$ cat config.mk
export PLATFORM = ihp-sg13g2
export DESIGN_NAME = multdiv_issue_ctrl
export DESIGN_NICKNAME = d
export VERILOG_FILES = /design/src/rtl/multdiv_issue_ctrl_pkg.sv /design/src/rtl/multdiv_issue_ctrl_watchdog.sv /design/src/rtl/multdiv_issue_ctrl.sv
export SDC_FILE = /design/constraint.sdc
export NUM_CORES = 1
export LEC_CHECK = 0
export BUFFER_PORTS_ARGS = -buffer_cell sg13g2_buf_1
export CAP_MARGIN = 20
export CORE_MARGIN = 30
export CORE_UTILIZATION = 51
export CTS_CLUSTER_DIAMETER = 60
export DETAILED_ROUTE_END_ITERATION = 16
export GPL_TIMING_DRIVEN = 1
export PLACE_DENSITY = 0.85
export SLEW_MARGIN = 10
export SYNTH_ARGS = -nofsm -noshare
export SYNTH_HDL_FRONTEND = slang
export SYNTH_HIERARCHICAL = 1
export SYNTH_SLANG_ARGS = --single-unit
$ cat constraint.sdc
create_clock -name clock -period 1.7 [get_ports clock]
set_clock_uncertainty 0.15 [all_clocks]
set_input_delay 0 -clock clock [delete_from_list [all_inputs] [get_ports clock]]
set_output_delay 0 -clock clock [all_outputs]
set_load 0.01 [all_outputs]
$ cat src/rtl/multdiv_issue_ctrl_pkg.sv
// rtl/multdiv_issue_ctrl_pkg.sv - shared state encoding and writeback defaults for the multdiv issue path
//
// Holds the issue FSM state type and the default register/exception codes
// that the decode and writeback stages also rely on.
package multdiv_issue_ctrl_pkg;

    typedef enum logic [1:0] {
        ST_IDLE  = 2'd0,
        ST_START = 2'd1,
        ST_BUSY  = 2'd2,
        ST_DONE  = 2'd3
    } md_state_t;

    localparam int DEF_REG_ADDR_W  = 5;
    localparam int DEF_RSTATUS_REG = 30;
    localparam int DEF_EXC_MULT    = 4;
    localparam int DEF_EXC_DIV     = 5;
    localparam int DEF_TIMEOUT     = 40;

    // Zero-extended $rstatus code for the operation that faulted.
    function automatic logic [31:0] exc_code(input logic is_mult,
                                             input int   exc_mult,
                                             input int   exc_div);
        return is_mult ? 32'(exc_mult) : 32'(exc_div);
    endfunction

endpackage

$ cat src/rtl/multdiv_issue_ctrl_watchdog.sv
// rtl/multdiv_issue_ctrl_watchdog.sv - busy-cycle watchdog counter for the multdiv issue FSM
//
// Ports:
//   clock    - system clock
//   reset    - synchronous active-high reset, clears the counter
//   enable   - high while the FSM is in BUSY; low clears the counter
//   terminal - high during the BUSY cycle in which the count equals TIMEOUT-1
module md_watchdog #(
    parameter int TIMEOUT = 40
) (
    input  logic clock,
    input  logic reset,
    input  logic enable,
    output logic terminal
);

    localparam int CW = $clog2(TIMEOUT + 1);

    logic [CW-1:0] count;

    always_ff @(posedge clock) begin
        if (reset || !enable) begin
            count <= '0;
        end else if (count != CW'(TIMEOUT)) begin
            // Saturate rather than wrap so a stuck enable can never re-arm silently.
            count <= count + 1'b1;
        end
    end

    assign terminal = enable && (count == CW'(TIMEOUT - 1));

endmodule

$ cat src/rtl/multdiv_issue_ctrl.sv
// rtl/multdiv_issue_ctrl.sv - execute-stage issue/interlock controller for the multi-cycle multiply/divide unit
//
// Ports:
//   clock, reset                  - system clock, synchronous active-high reset
//   ex_valid, ex_is_mult,
//   ex_is_div, ex_opA, ex_opB,
//   ex_rd                         - decoded instruction from the execute stage
//   md_ready, md_result,
//   md_exception                  - completion interface from the multdiv unit
//   md_opA, md_opB                - latched operands held on the unit's inputs
//   md_ctrl_mult, md_ctrl_div     - one-cycle start pulses
//   stall                         - pipeline freeze (combinational)
//   wb_valid, wb_rd, wb_data      - single-cycle writeback, zeroed when not valid
//   timeout_err                   - one-cycle pulse when the watchdog fires
module multdiv_issue_ctrl
    import multdiv_issue_ctrl_pkg::*;
#(
    parameter int REG_ADDR_W  = DEF_REG_ADDR_W,
    parameter int RSTATUS_REG = DEF_RSTATUS_REG,
    parameter int EXC_MULT    = DEF_EXC_MULT,
    parameter int EXC_DIV     = DEF_EXC_DIV,
    parameter int TIMEOUT     = DEF_TIMEOUT
) (
    input  logic                  clock,
    input  logic                  reset,
    input  logic                  ex_valid,
    input  logic                  ex_is_mult,
    input  logic                  ex_is_div,
    input  logic [31:0]           ex_opA,
    input  logic [31:0]           ex_opB,
    input  logic [REG_ADDR_W-1:0] ex_rd,
    input  logic                  md_ready,
    input  logic [31:0]           md_result,
    input  logic                  md_exception,
    output logic [31:0]           md_opA,
    output logic [31:0]           md_opB,
    output logic                  md_ctrl_mult,
    output logic                  md_ctrl_div,
    output logic                  stall,
    output logic                  wb_valid,
    output logic [REG_ADDR_W-1:0] wb_rd,
    output logic [31:0]           wb_data,
    output logic                  timeout_err
);

    md_state_t             state;
    logic                  op_is_mult;
    logic [REG_ADDR_W-1:0] rd_q;
    logic                  accept;
    logic                  wd_terminal;
    logic [31:0]           fault_code;

    localparam logic [REG_ADDR_W-1:0] RSTATUS_ADDR = REG_ADDR_W'(RSTATUS_REG);

    assign accept     = (state == ST_IDLE) && ex_valid && (ex_is_mult || ex_is_div);
    // Freeze in the accept cycle itself; release in DONE so the instruction retires.
    assign stall      = accept || (state == ST_START) || (state == ST_BUSY);
    assign fault_code = exc_code(op_is_mult, EXC_MULT, EXC_DIV);

    md_watchdog #(
        .TIMEOUT (TIMEOUT)
    ) u_watchdog (
        .clock    (clock),
        .reset    (reset),
        .enable   (state == ST_BUSY),
        .terminal (wd_terminal)
    );

    always_ff @(posedge clock) begin
        if (reset) begin
            state        <= ST_IDLE;
            op_is_mult   <= 1'b0;
            rd_q         <= '0;
            md_opA       <= '0;
            md_opB       <= '0;
            md_ctrl_mult <= 1'b0;
            md_ctrl_div  <= 1'b0;
            wb_valid     <= 1'b0;
            wb_rd        <= '0;
            wb_data      <= '0;
            timeout_err  <= 1'b0;
        end else begin
            // Pulse-type outputs default low every cycle.
            md_ctrl_mult <= 1'b0;
            md_ctrl_div  <= 1'b0;
            wb_valid     <= 1'b0;
            wb_rd        <= '0;
            wb_data      <= '0;
            timeout_err  <= 1'b0;

            case (state)
                ST_IDLE: begin
                    if (accept) begin
                        md_opA       <= ex_opA;
                        md_opB       <= ex_opB;
                        rd_q         <= ex_rd;
                        // MULT takes priority when decode flags both.
                        op_is_mult   <= ex_is_mult;
                        md_ctrl_mult <= ex_is_mult;
                        md_ctrl_div  <= !ex_is_mult;
                        state        <= ST_START;
                    end
                end

                ST_START: begin
                    // md_ready may still be high from the previous op; do not look at it.
                    state <= ST_BUSY;
                end

                ST_BUSY: begin
                    if (md_ready) begin
                        state <= ST_DONE;
                        if (md_exception) begin
                            wb_valid <= 1'b1;
                            wb_rd    <= RSTATUS_ADDR;
                            wb_data  <= fault_code;
                        end else if (rd_q != '0) begin
                            wb_valid <= 1'b1;
                            wb_rd    <= rd_q;
                            wb_data  <= md_result;
                        end
                    end else if (wd_terminal) begin
                        // Unit never answered: report it as a fault of this op.
                        state       <= ST_DONE;
                        timeout_err <= 1'b1;
                        wb_valid    <= 1'b1;
                        wb_rd       <= RSTATUS_ADDR;
                        wb_data     <= fault_code;
                    end
                end

                ST_DONE: begin
                    state <= ST_IDLE;
                end

                default: begin
                    state <= ST_IDLE;
                end
            endcase
        end
    end

endmodule
---- Yosys cells after proc, flatten, opt, wreduce, memory -nomap -nowiden ----
Index checks and enable logic that the tools add are counted.
operators by class
  add/subtract/negate cells ............... 1
  equal/unequal tests ..................... 7
  muxes and demuxes ....................... 17
  bitwise operators ....................... 3
  reduce and logical (&&, ||, !) cells .... 16
operators with widths
  operator               count
  $mux W32               3
  $mux W5                4
  $pmux W2 S4            1
  $add A6 B1 Y6 const B  1
  $eq A6 B6 Y1 const B   1
  $mux W2                3
  $ne A6 B6 Y1 const B   1
  $reduce_or A3 Y1       2
  $mux W1                5
  $reduce_bool A5 Y1     1
  $eq A2 B2 Y1 const B   2
  $logic_or A1 B1 Y1     4
  $reduce_and A2 Y1      2
  $logic_and A1 B1 Y1    3
  $mux W3                1
  $ne A3 B3 Y1 const B   1
  $not A1 Y1             3
  $eq A2 B1 Y1 const B   1
  $logic_not A1 Y1       2
  $logic_not A2 Y1       1
  $ne A2 B2 Y1 const B   1
  $reduce_or A2 Y1       1
storage, ports and cells
  bits in registers ....................... 119
  bits of input ports ..................... 108
  output and inout bits ................... 106
  logic and storage cells ................. 56

---- Depth between registers and ports, before layout ----
Gate-level depths: netlist of run 1.
  word-level depth ........................ 5
  mapped depth ............................ 7
  depth with buffers taken out ............ 6

---- Hierarchy ----
Netlist of run 1, hierarchy kept.
modules (own cells, without submodules)
  module              instances  cells each  area an instance (sq um)  seq. area each (sq um)
  multdiv_issue_ctrl  1          459         9531.0                    5535.7
  md_watchdog         1          30          528.0                     293.9

---- Worst setup path after synthesis of run 1 ----
OpenSTA, ideal clock, no wires.
  path kind ............................... register -> register
  start point ............................. register state[1]
  end point ............................... register wb_data[2]
  library setup time ...................... 0.124 ns
  arrival ................................. 0.982 ns
  data required time ...................... 1.426 ns
  path slack .............................. 0.444 ns
  stages on the path, launching flop included .. 8
  path buffers ............................ 1
  period minus slack after synthesis ...... 1.256 ns
  cells stage by stage .................... dfrbpq_1 nor2b_2 inv_1 nor4_1 or2_1 nand3_1 buf_1 a21oi_1
on the way
  longest elaborated chain between the ends .. 4
  elaborated cells between the ends (all ways) .. 6
  those cells by class .................... eq/ne (1); mux (2); bitwise (1); reduce/logical (2)
ends and longest elaborated chain
  element                 RTL line                           RTL
  from (decl)             multdiv_issue_ctrl.sv:46           md_state_t state;
  from (signal assigned)  multdiv_issue_ctrl.sv:71           state <= ST_IDLE;
  from (signal assigned)  multdiv_issue_ctrl.sv:101          state <= ST_START;
  from (signal assigned)  multdiv_issue_ctrl.sv:107          state <= ST_BUSY;
  $eq A2 B2 Y1            multdiv_issue_ctrl.sv:65           .enable (state == ST_BUSY),
  $logic_and A1 B1 Y1     multdiv_issue_ctrl_watchdog.sv:30  assign terminal = enable && (count == CW'(TIMEOUT - 1));
  via wd_terminal         multdiv_issue_ctrl.sv:50           logic wd_terminal;
  $mux W3                 multdiv_issue_ctrl.sv:122          end else if (wd_terminal) begin
  $mux W32                multdiv_issue_ctrl.sv:111          if (md_ready) begin
  to (signal assigned)    multdiv_issue_ctrl.sv:116          wb_data <= fault_code;
  to (signal assigned)    multdiv_issue_ctrl.sv:120          wb_data <= md_result;
  to (signal assigned)    multdiv_issue_ctrl.sv:128          wb_data <= fault_code;
  to (decl)               multdiv_issue_ctrl.sv:42           output logic [31:0] wb_data,
The timed path passes the listed nets, and every way through them passes these cells.
A chain may end at the register's enable or synchronous reset.

---- Final worst setup path of run 1 ----
  start point ............................. input ex_is_mult
  end point ............................... register md_ctrl_div
on the way
  longest elaborated chain between the ends .. 4
  elaborated cells between the ends (all ways) .. 5
  those cells by class .................... bitwise (1); reduce/logical (4)
ends and longest elaborated chain
  element                     RTL line                   RTL
  from (decl)                 multdiv_issue_ctrl.sv:27   input logic ex_is_mult,
  $logic_or A1 B1 Y1          multdiv_issue_ctrl.sv:55   assign accept = (state == ST_IDLE) && ex_valid && (ex_is_mult || ex_is_div);
  $logic_and A1 B1 Y1         multdiv_issue_ctrl.sv:55
  $not A1 Y1 (no line)        n/a
  $reduce_or A3 Y1 (no line)  n/a
  to (signal assigned)        multdiv_issue_ctrl.sv:100  md_ctrl_div <= !ex_is_mult;
  to (decl)                   multdiv_issue_ctrl.sv:38   output logic md_ctrl_div,
Several ways; a longest one is shown, not always the timed one.

==> metrics, run 1 <==
first-pass GRT wire length about 42000 µm; root buf cell buf_8; Metal4 routed wirelength a little over 1000 µm; Worst-path clk slew around 20 ps; Die X 200 µm; hpwl dp around 19000 µm; P_leak 0.389 µW; Clock H-tree levels 5; Final setup viols 0; most common flop cell mapped by yosys dfrbpq_1; Core Box Area 19600 µm²; Critical Path Max Stage Delay roughly 450 ps; IO buf count roughly 210; Hold Path Origin md_result[30]; # clock sinks 119; vias in the first global route 5297; layout net count 1121; worst hold margin 20.4 ps; Slew headroom 0.889; area share of the largest cell type after synthesis 0.580; final worst path period need 1600 ps; Max Cap Viol 0; CP Launch Type primary input; FF+latch count, synth 119; worst setup path start ex_is_mult; most common library cells after synthesis nor2b_1 (134), dfrbpq_1 (119), mux2_1 (72), inv_1 (42), nor3_1 (31); Fmax 624 MHz; Tcrit/Tclk final 0.943; total die area roughly 40000 µm²; highest-delay cell along the critical path dlygate4sd3_1; Seq/Total Area, Yosys 0.580; clock tree buffer depth 3; HP Class in2reg; final wirelength 29700 µm; top routing layer used Metal4; CTS tree done; I/O pin total 214; failing checks fanout limit; GPL Wtd Cong 0.601; top cells by area, synth dfrbpq_1 (58%), mux2_1 (13%), nor2b_1 (12%), buf_16 (3.6%), nor3_1 (2.8%); CTS Buf Count 49; crit path kind in2reg; Tapcells 0; # diodes 0; crit end category register; worst-path cell chain dlygate4sd3_1, buf_1, o21ai_1, dlygate4sd3_1, nand2b_1, nor3_1, dlygate4sd3_1; Tightest Pin Transition 278 ps; count of different cell masters after synthesis 29; initial detailed-routing violation count ~390; Placed Area 12200 µm²; max-slew violation count 0; DR vias/cell 5.00; Worst Path Arrival 1700 ps; Synth Warn # 4; Syn Inst Count 489; Setup TNS 0 ps; Final Hold Fails 0; Mapped Area a little over 10000 µm²; largest net degree at the start of global routing 17; number of cell rows 37; Tot Pwr 8840 µW; Reg-to-Reg Start state[0]; Initial Utilization 0.513; Peak VDD IR 0.0118 V; die height 200 µm; Crit path required time 1790 ps; Critical Path Fanout Max 3; Final ANT Viol Nets 0; worst-skew pair later-pin latency 360 ps; WL per Instance a little under 30 µm; fin worst setup slack 96.6 ps; PwrDens 559 nW/µm²; Pre-antenna DRT Iters 4; Remaining DRCs 0; post-route cell area 15800 µm²; WL Metal3 11700 µm; largest area contributor in the netlist dfrbpq_1; layout cell share with drive strength beyond 1 0.0588; pre-CTS setup slack 277 ps; GRT overflow 0; GR Util All Layers 0.0982; Via Count 5095; Area Growth Syn to Fin 57.2%; RSZ-0062 raised after global routing no; initial antenna violation count 0; syn_area_per_cell 20.6 µm²; status finished with violations; CP dominant cell by count dlygate4sd3_1; Metal2 Wirelength between 15000 and 20000 µm; pins over their fanout limit 1; most frequent cell after synthesis nor2b_1
[layout make-up]
| type | instances | area, µm² |
|---|---|---|
| Sequential cell | 119 | 5830 |
| Inverter | 42 | 229 |
| Fill cell | 687 | 3790 |
| Clock buffer | 49 | 1500 |
| Multi-Input combinational cell | 293 | 3350 |
| Timing Repair Buffer | 389 | 3980 |
| Tie cell | 119 | 864 |
| Clock inverter | 9 | 49.0 |
[placed cells by master (no fill, tap or decap)]
cell and n:
tiehi 119, dlygate4sd3_1 126, and2_1 3, or2_1 1, nor2_2 1, buf_1 258, nor4_1 3, nor3_1 31
nor2_1 16, nand3_1 3, xor2_1 1, nor2b_1 134, nand4_1 2, nor2b_2 3, a21oi_1 7, nand2_2 1
buf_16 16, buf_8 33, nand2b_1 3, and4_1 2, dfrbpq_1 119, nor3_2 1, or4_1 1, buf_2 4
mux2_1 72, o21ai_1 3, xnor2_1 4, buf_4 1, inv_1 51, nand2_1 1
[critical path: cells and delay by family]
kind / cells / cell delay [ps]
compound gates: 1 / 150
buf+inv: 4 / 1310
simple gates: 2 / 230
[report_power, final]
part,internal (µW),total (µW),switching [µW]
Combinational,482,856,374
Sequential,3990,4040,51.2
Clock,2800,3950,1150
[flip-flops by register name, indices dropped and copies added, names as in the netlist]
register / cells
md_ctrl_mult: 1
wb_data: 32
md_opA: 32
u_watchdog/count: 6
wb_rd: 5
wb_valid: 1
md_opB: 32
state: 2
op_is_mult: 1
md_ctrl_div: 1
timeout_err: 1
rd_q: 5
[through the flow]
step	instances	util
final	1020	0.807
after global routing	1020	0.807
after CTS	1017	0.805
after detailed placement	833	0.621
after global placement	833	0.621
after floorplan	606	-
[cells by family (layout without fill, tap and decap cells)]
logic type | count (synthesis) | in the layout | synth area share
AO/OA/AOI/OAI | 10 | 10 | 0.00902
XOR/XNOR | 5 | 5 | 0.00722
buffers and inverters | 75 | 489 | 0.0855
flip-flops | 119 | 119 | 0.580
multiplexers | 72 | 72 | 0.130
other | 2 | 119 | 0.00144
AND/OR/NAND/NOR | 206 | 206 | 0.187
[per-layer routing]
layer | global-route usage | up-vias
Metal1 | - | 2592
Metal2 | 0.271 | 2361
Metal3 | 0.133 | 142
Metal4 | 0.00445 | 0
Metal5 | 0 | -
[worst paths after layout]
check / to / slack (ps) / depth (start not counted)
worst max register to register: md_opB[24] / 100 / 6
worst min register to register: wb_rd[0] / 140 / 2
worst max-delay path: md_ctrl_div / 100 / 7
worst min-delay path: wb_data[30] / 20 / 4
[what timing repair did]
item                       in CTS  in global routing
setup buffers                   0                  3
gates resized for setup         0                  1
hold buffers                  126                  0
setup endpoints to repair       0                  2
hold endpoints to repair      117                  0
No activity file was read; power rests on OpenSTA's default activity.
==> run 2: changes to the inputs <==
--- a/config.mk
+++ b/config.mk
@@ -8,11 +8,12 @@
 export BUFFER_PORTS_ARGS = -buffer_cell sg13g2_buf_1
 export CAP_MARGIN = 20
 export CORE_MARGIN = 30
-export CORE_UTILIZATION = 51
+export CORE_UTILIZATION = 56
+export CTS_BUF_LIST = sg13g2_buf_4
 export CTS_CLUSTER_DIAMETER = 60
 export DETAILED_ROUTE_END_ITERATION = 16
 export GPL_TIMING_DRIVEN = 1
-export PLACE_DENSITY = 0.85
+export PLACE_DENSITY = 0.89
 export SLEW_MARGIN = 10
 export SYNTH_ARGS = -nofsm -noshare
 export SYNTH_HDL_FRONTEND = slang
==> constraint.sdc (replaced) <==
create_clock -name clock -period 2 [get_ports clock]
set_clock_uncertainty 0.15 [all_clocks]
set_input_delay 0 -clock clock [delete_from_list [all_inputs] [get_ports clock]]
set_output_delay 0 -clock clock [all_outputs]
set_load 0.01 [all_outputs]
==> metrics, run 2 (synthesis gave the netlist of run 1 again) <==
Sw Pwr about 1100 µW; Reg area roughly 5800 µm²; Core Box Area 17700 µm²; fin worst setup slack 101 ps; # diodes 0; layout net count roughly 1100; clock power share 0.283; worst-skew pair later-pin latency 370 ps; commonest non-fill, non-tap cell in the layout buf_1; Peak VDD IR around 0.0057 V; Setup TNS 0 ps; die height 194 µm; Via Count 5565; pre-CTS setup slack 455 ps; P_leak 0.287 µW; status finished with violations; RSZ-0062 raised after global routing no; total setup buffers inserted after CTS 0; filler instances 528; Critical Path Fanout Max 8; Final ANT Viol Nets 0; CTS tree done; GPL Wtd Cong 0.615; crit path kind in2reg; Tightest Pin Transition 266 ps; Final setup viols 0; DR vias/cell 5.35; Multi-input gate area 3350 µm²; layout cell share with drive strength beyond 1 0.0567; largest net degree at the start of global routing 17; commonest non-fill, non-tap cells in the layout buf_1 (254), dlygate4sd3_1 (151), nor2b_1 (134), dfrbpq_1 (119), tiehi (119); initial detailed-routing violation count around 500; CTS Buf Count 49; crit end category register; CP Launch Type primary input; I/O pin total 214; Worst Path Arrival 2000 ps; Crit path required time 2100 ps; largest registers md_opA: 32 flops, md_opB: 32 flops, wb_data: 32 flops; vias in the first global route 5519; sw frac 0.193; GRT overflow 0; IO buf count 213; Slew headroom 0.894; GR Util All Layers 0.118; Remaining DRCs 0; root buf cell buf_4; Sequential Power Share 0.587; max-slew violation count 0; Area Growth Syn to Fin 53.0%; failing checks fanout limit; clock tree buffer depth 3; first-pass GRT wire length 47200 µm; Clock H-tree levels 5; Die X 194 µm; final worst path period need 1900 ps; Initial Utilization 0.570; HP Class in2reg; total die area ~38000 µm²; Pint 4710 µW; Comb pwr share 0.130; pins over their fanout limit 1; Final Hold Fails 0; Worst-path clk slew 40 ps; Pre-antenna DRT Iters 5; number of cell rows 35; Tcrit/Tclk final 0.949; final wirelength ~33000 µm; Fmax 527 MHz; PwrDens 379 nW/µm²; hpwl dp 19200 µm; # clock sinks approximately 120; initial antenna violation count 0; Max Cap Viol 0; WL per Instance 31.9 µm; Tapcells 0
## run 2: cell types whose count changed in the layout (fill, tap and decap cells not counted)
| cell | change |
|---|---|
| buf_16 | -16 |
| buf_1 | -4 |
| buf_4 | +49 |
| dlygate4sd3_1 | +25 |
| buf_2 | -1 |
| buf_8 | -33 |
## run 2: cell type report
class | count | share of cell area
sequential | 119 | 0.379
timing repair buffer | 409 | 0.283
multi-input combinational | 293 | 0.218
tie | 119 | 0.0561
clock buffer | 49 | 0.0462
inverter | 42 | 0.0149
clock inverter | 9 | 0.00318
## run 2: worst paths after layout
kind / startpoint / cells past startpoint / to / slack [ps]
worst max-delay path: ex_is_mult / 8 / md_opA[26] / 100
worst max register to register: state[1] / 7 / wb_data[2] / 130
worst min-delay path: md_result[26] / 4 / wb_data[26] / 20
worst min register to register: rd_q[3] / 2 / wb_rd[3] / 160
## run 2: power groups by stage
stage	registers (µW)	clock network [µW]	logic [µW]
after floorplan	3470	0	420
after detailed placement	3460	0	547
after global routing	3430	1770	812
final	3430	1650	760
after CTS	3420	1590	713
after global placement	3450	0	532
## run 2: metal layers
layer / global-route usage / up-vias / wire length [µm]
Metal3: 0.150 / 250 / 12400
Metal5: 0 / - / 0
Metal1: - / 2632 / -
Metal2: 0.334 / 2683 / 18800
Metal4: 0.0104 / 0 / 1950
## run 2: timing repair
action                                 4_1_cts  5_1_grt
hold buffers                               150        1
gates resized for setup                      0        1
setup endpoints to repair                    0        2
endpoints found under the hold margin      117        1
## run 2: worst max-delay path, stage by stage
cell and delay [ps]:
dlygate4sd3_1 350, buf_1 110, o21ai_1 130, dlygate4sd3_1 460
nor2b_2 150, buf_2 200, mux2_1 200, dlygate4sd3_1 390
## run 2: per-stage QoR
step	area [µm²]	utilization	total power, µW	hold WS (ps)	instances
after floorplan	10900	-	3890	-91.3	606
after global placement	12200	0.689	3980	-2.54	831
after detailed placement	12200	0.689	4000	-0.883	831
after CTS	15400	0.871	5730	2.46	1039
after global routing	15400	0.872	6010	2.70	1040
final	15400	0.872	5840	16.5	1040
==> run 3: changes to the inputs <==
--- a/config.mk
+++ b/config.mk
@@ -5,15 +5,16 @@
 export SDC_FILE = /design/constraint.sdc
 export NUM_CORES = 1
 export LEC_CHECK = 0
+export ABC_CLOCK_PERIOD_IN_PS = 1800
 export BUFFER_PORTS_ARGS = -buffer_cell sg13g2_buf_1
 export CAP_MARGIN = 20
 export CORE_MARGIN = 30
-export CORE_UTILIZATION = 56
+export CORE_UTILIZATION = 52
 export CTS_BUF_LIST = sg13g2_buf_4
 export CTS_CLUSTER_DIAMETER = 60
 export DETAILED_ROUTE_END_ITERATION = 16
 export GPL_TIMING_DRIVEN = 1
-export PLACE_DENSITY = 0.89
+export PLACE_DENSITY = 0.83
 export SLEW_MARGIN = 10
 export SYNTH_ARGS = -nofsm -noshare
 export SYNTH_HDL_FRONTEND = slang
==> constraint.sdc (replaced) <==
create_clock -name clock -period 1.8 [get_ports clock]
set_clock_uncertainty 0.15 [all_clocks]
set_input_delay 0 -clock clock [delete_from_list [all_inputs] [get_ports clock]]
set_output_delay 0 -clock clock [all_outputs]
set_load 0.01 [all_outputs]
==> metrics, run 3 (synthesis gave the netlist of run 1 again) <==
Slew headroom 0.909; first-pass GRT wire length 45800 µm; clock power share 0.276; hold depth 4; CTS Buf Count 49; Peak VDD IR 0.00596 V; layout net count 1169; max-slew violation count 0; I/O pin total between 200 and 250; PwrDens 409 nW/µm²; vias in the first global route about 5700; Sw Pwr between 1000 and 1500 µW; total die area 39600 µm²; # diodes 0; post-route cell area roughly 16000 µm²; layout cell share with drive strength beyond 1 0.0581; GR Util All Layers 0.106; Critical Path Fanout Max 7; CP Launch Type register; CTS tree done; Final ANT Viol Nets 0; Worst-path clk slew 40 ps; Metal4 routed wirelength approximately 1900 µm; number of cell rows 36; Comb pwr share 0.136; Multi-input gate area 3370 µm²; sw frac 0.186; Placed Area 12200 µm²; Reg area approximately 6000 µm²; root buf cell buf_4; Die X 199 µm; Pre-antenna DRT Iters 5; Fmax 581 MHz; GRT overflow 0; # clock sinks 119; Crit path required time between 1500 and 2000 ps; Sequential Power Share 0.588; filler instances roughly 600; GPL Wtd Cong a little under 0.6; P_leak 0.345 µW; Final setup viols 0; largest net degree at the start of global routing 17; failing checks fanout limit; Tapcells 0; initial detailed-routing violation count about 390; Tcrit/Tclk final 0.956; Tightest Pin Transition around 230 ps; Max Cap Viol 0; WL Metal3 12100 µm; Pint between 5000 and 6000 µW; crit end category register; HP Class in2reg; die height 199 µm; Worst Path Arrival 1830 ps; pre-CTS setup slack 303 ps; Metal2 Wirelength 17800 µm; Final Hold Fails 0; DR vias/cell between 5 and 6; IO buf count 213; Tot Pwr 6470 µW; Core Box Area 18900 µm²; total setup buffers inserted after CTS 0; initial antenna violation count 0; worst-skew pair later-pin latency between 300 and 400 ps; Clock H-tree levels 5; commonest non-fill, non-tap cell in the layout buf_1; fin worst setup slack 78.4 ps; hpwl dp ~19000 µm; crit path kind reg2reg; Initial Utilization 0.533; Remaining DRCs 0; FF-to-FF path depth 5; commonest non-fill, non-tap cells in the layout buf_1 (257), dlygate4sd3_1 (174), nor2b_1 (134), dfrbpq_1 (119), tiehi (119); final worst path period need 1720 ps; pins over their fanout limit 1; Area Growth Syn to Fin 57.2%; largest registers md_opA: 32 flops, md_opB: 32 flops, wb_data: 32 flops; final wirelength 31800 µm; WL per Instance 29.8 µm; Via Count 5516; clock tree buffer depth 3; status finished with violations
==> run 3: path summary, 6_finish.rpt <==
path | startpoint | to | slack [ps]
worst max-delay path | state[1] | wb_data[0] | 80
worst min register to register | rd_q[3] | wb_rd[3] | 160
worst min-delay path | md_result[19] | wb_data[19] | 30
worst max register to register | state[1] | wb_data[0] | 80
==> run 3: layout make-up <==
cell class / count / share of cell area
clock inverters: 9 / 0.00310
repair buffers: 437 / 0.301
inverters: 42 / 0.0145
multi-input cells: 293 / 0.213
clock buffers: 49 / 0.0450
tie cells: 119 / 0.0546
flip-flops and latches: 119 / 0.369
==> run 3: metrics by stage <==
| step | cells | utilization | setup TNS (ps) | hold WS (ps) |
|---|---|---|---|---|
| final | 1068 | 0.837 | 0 | 27.6 |
| after global routing | 1068 | 0.837 | -20.4 | 1.74 |
| after CTS | 1068 | 0.837 | 0 | 0.331 |
| after detailed placement | 836 | 0.646 | 0 | -0.559 |
| after global placement | 836 | 0.646 | 0 | -1.79 |
| after floorplan | 606 | - | 0 | -91.3 |
==> run 3: power groups by stage <==
stage                     Clock [µW]  Sequential (µW)  Combinational [µW]
final                           1790             3810                 878
after global routing            1930             3810                 937
after CTS                       1750             3800                 835
after detailed placement           0             3840                 618
after global placement             0             3840                 599
after floorplan                    0             3850                 466
==> run 3: repair_timing <==
| item | in CTS | in global routing |
|---|---|---|
| gates resized for setup | 0 | 3 |
| setup endpoints to repair | 0 | 3 |
| hold buffers | 174 | 0 |
| hold endpoints to repair | 111 | 0 |
==> run 3: per-layer routing <==
layer	GRT usage	share of wire
Metal5	0	0.00041
Metal4	0.00783	0.059
Metal2	0.294	0.56
Metal3	0.142	0.38
==> run 3: worst max-delay path, cell delays in order (launching register included) <==
cell and delay, ps:
dfrbpq_1 220, nor2b_2 190, nand4_1 140, dlygate4sd3_1 410
o21ai_1 100, dlygate4sd3_1 390
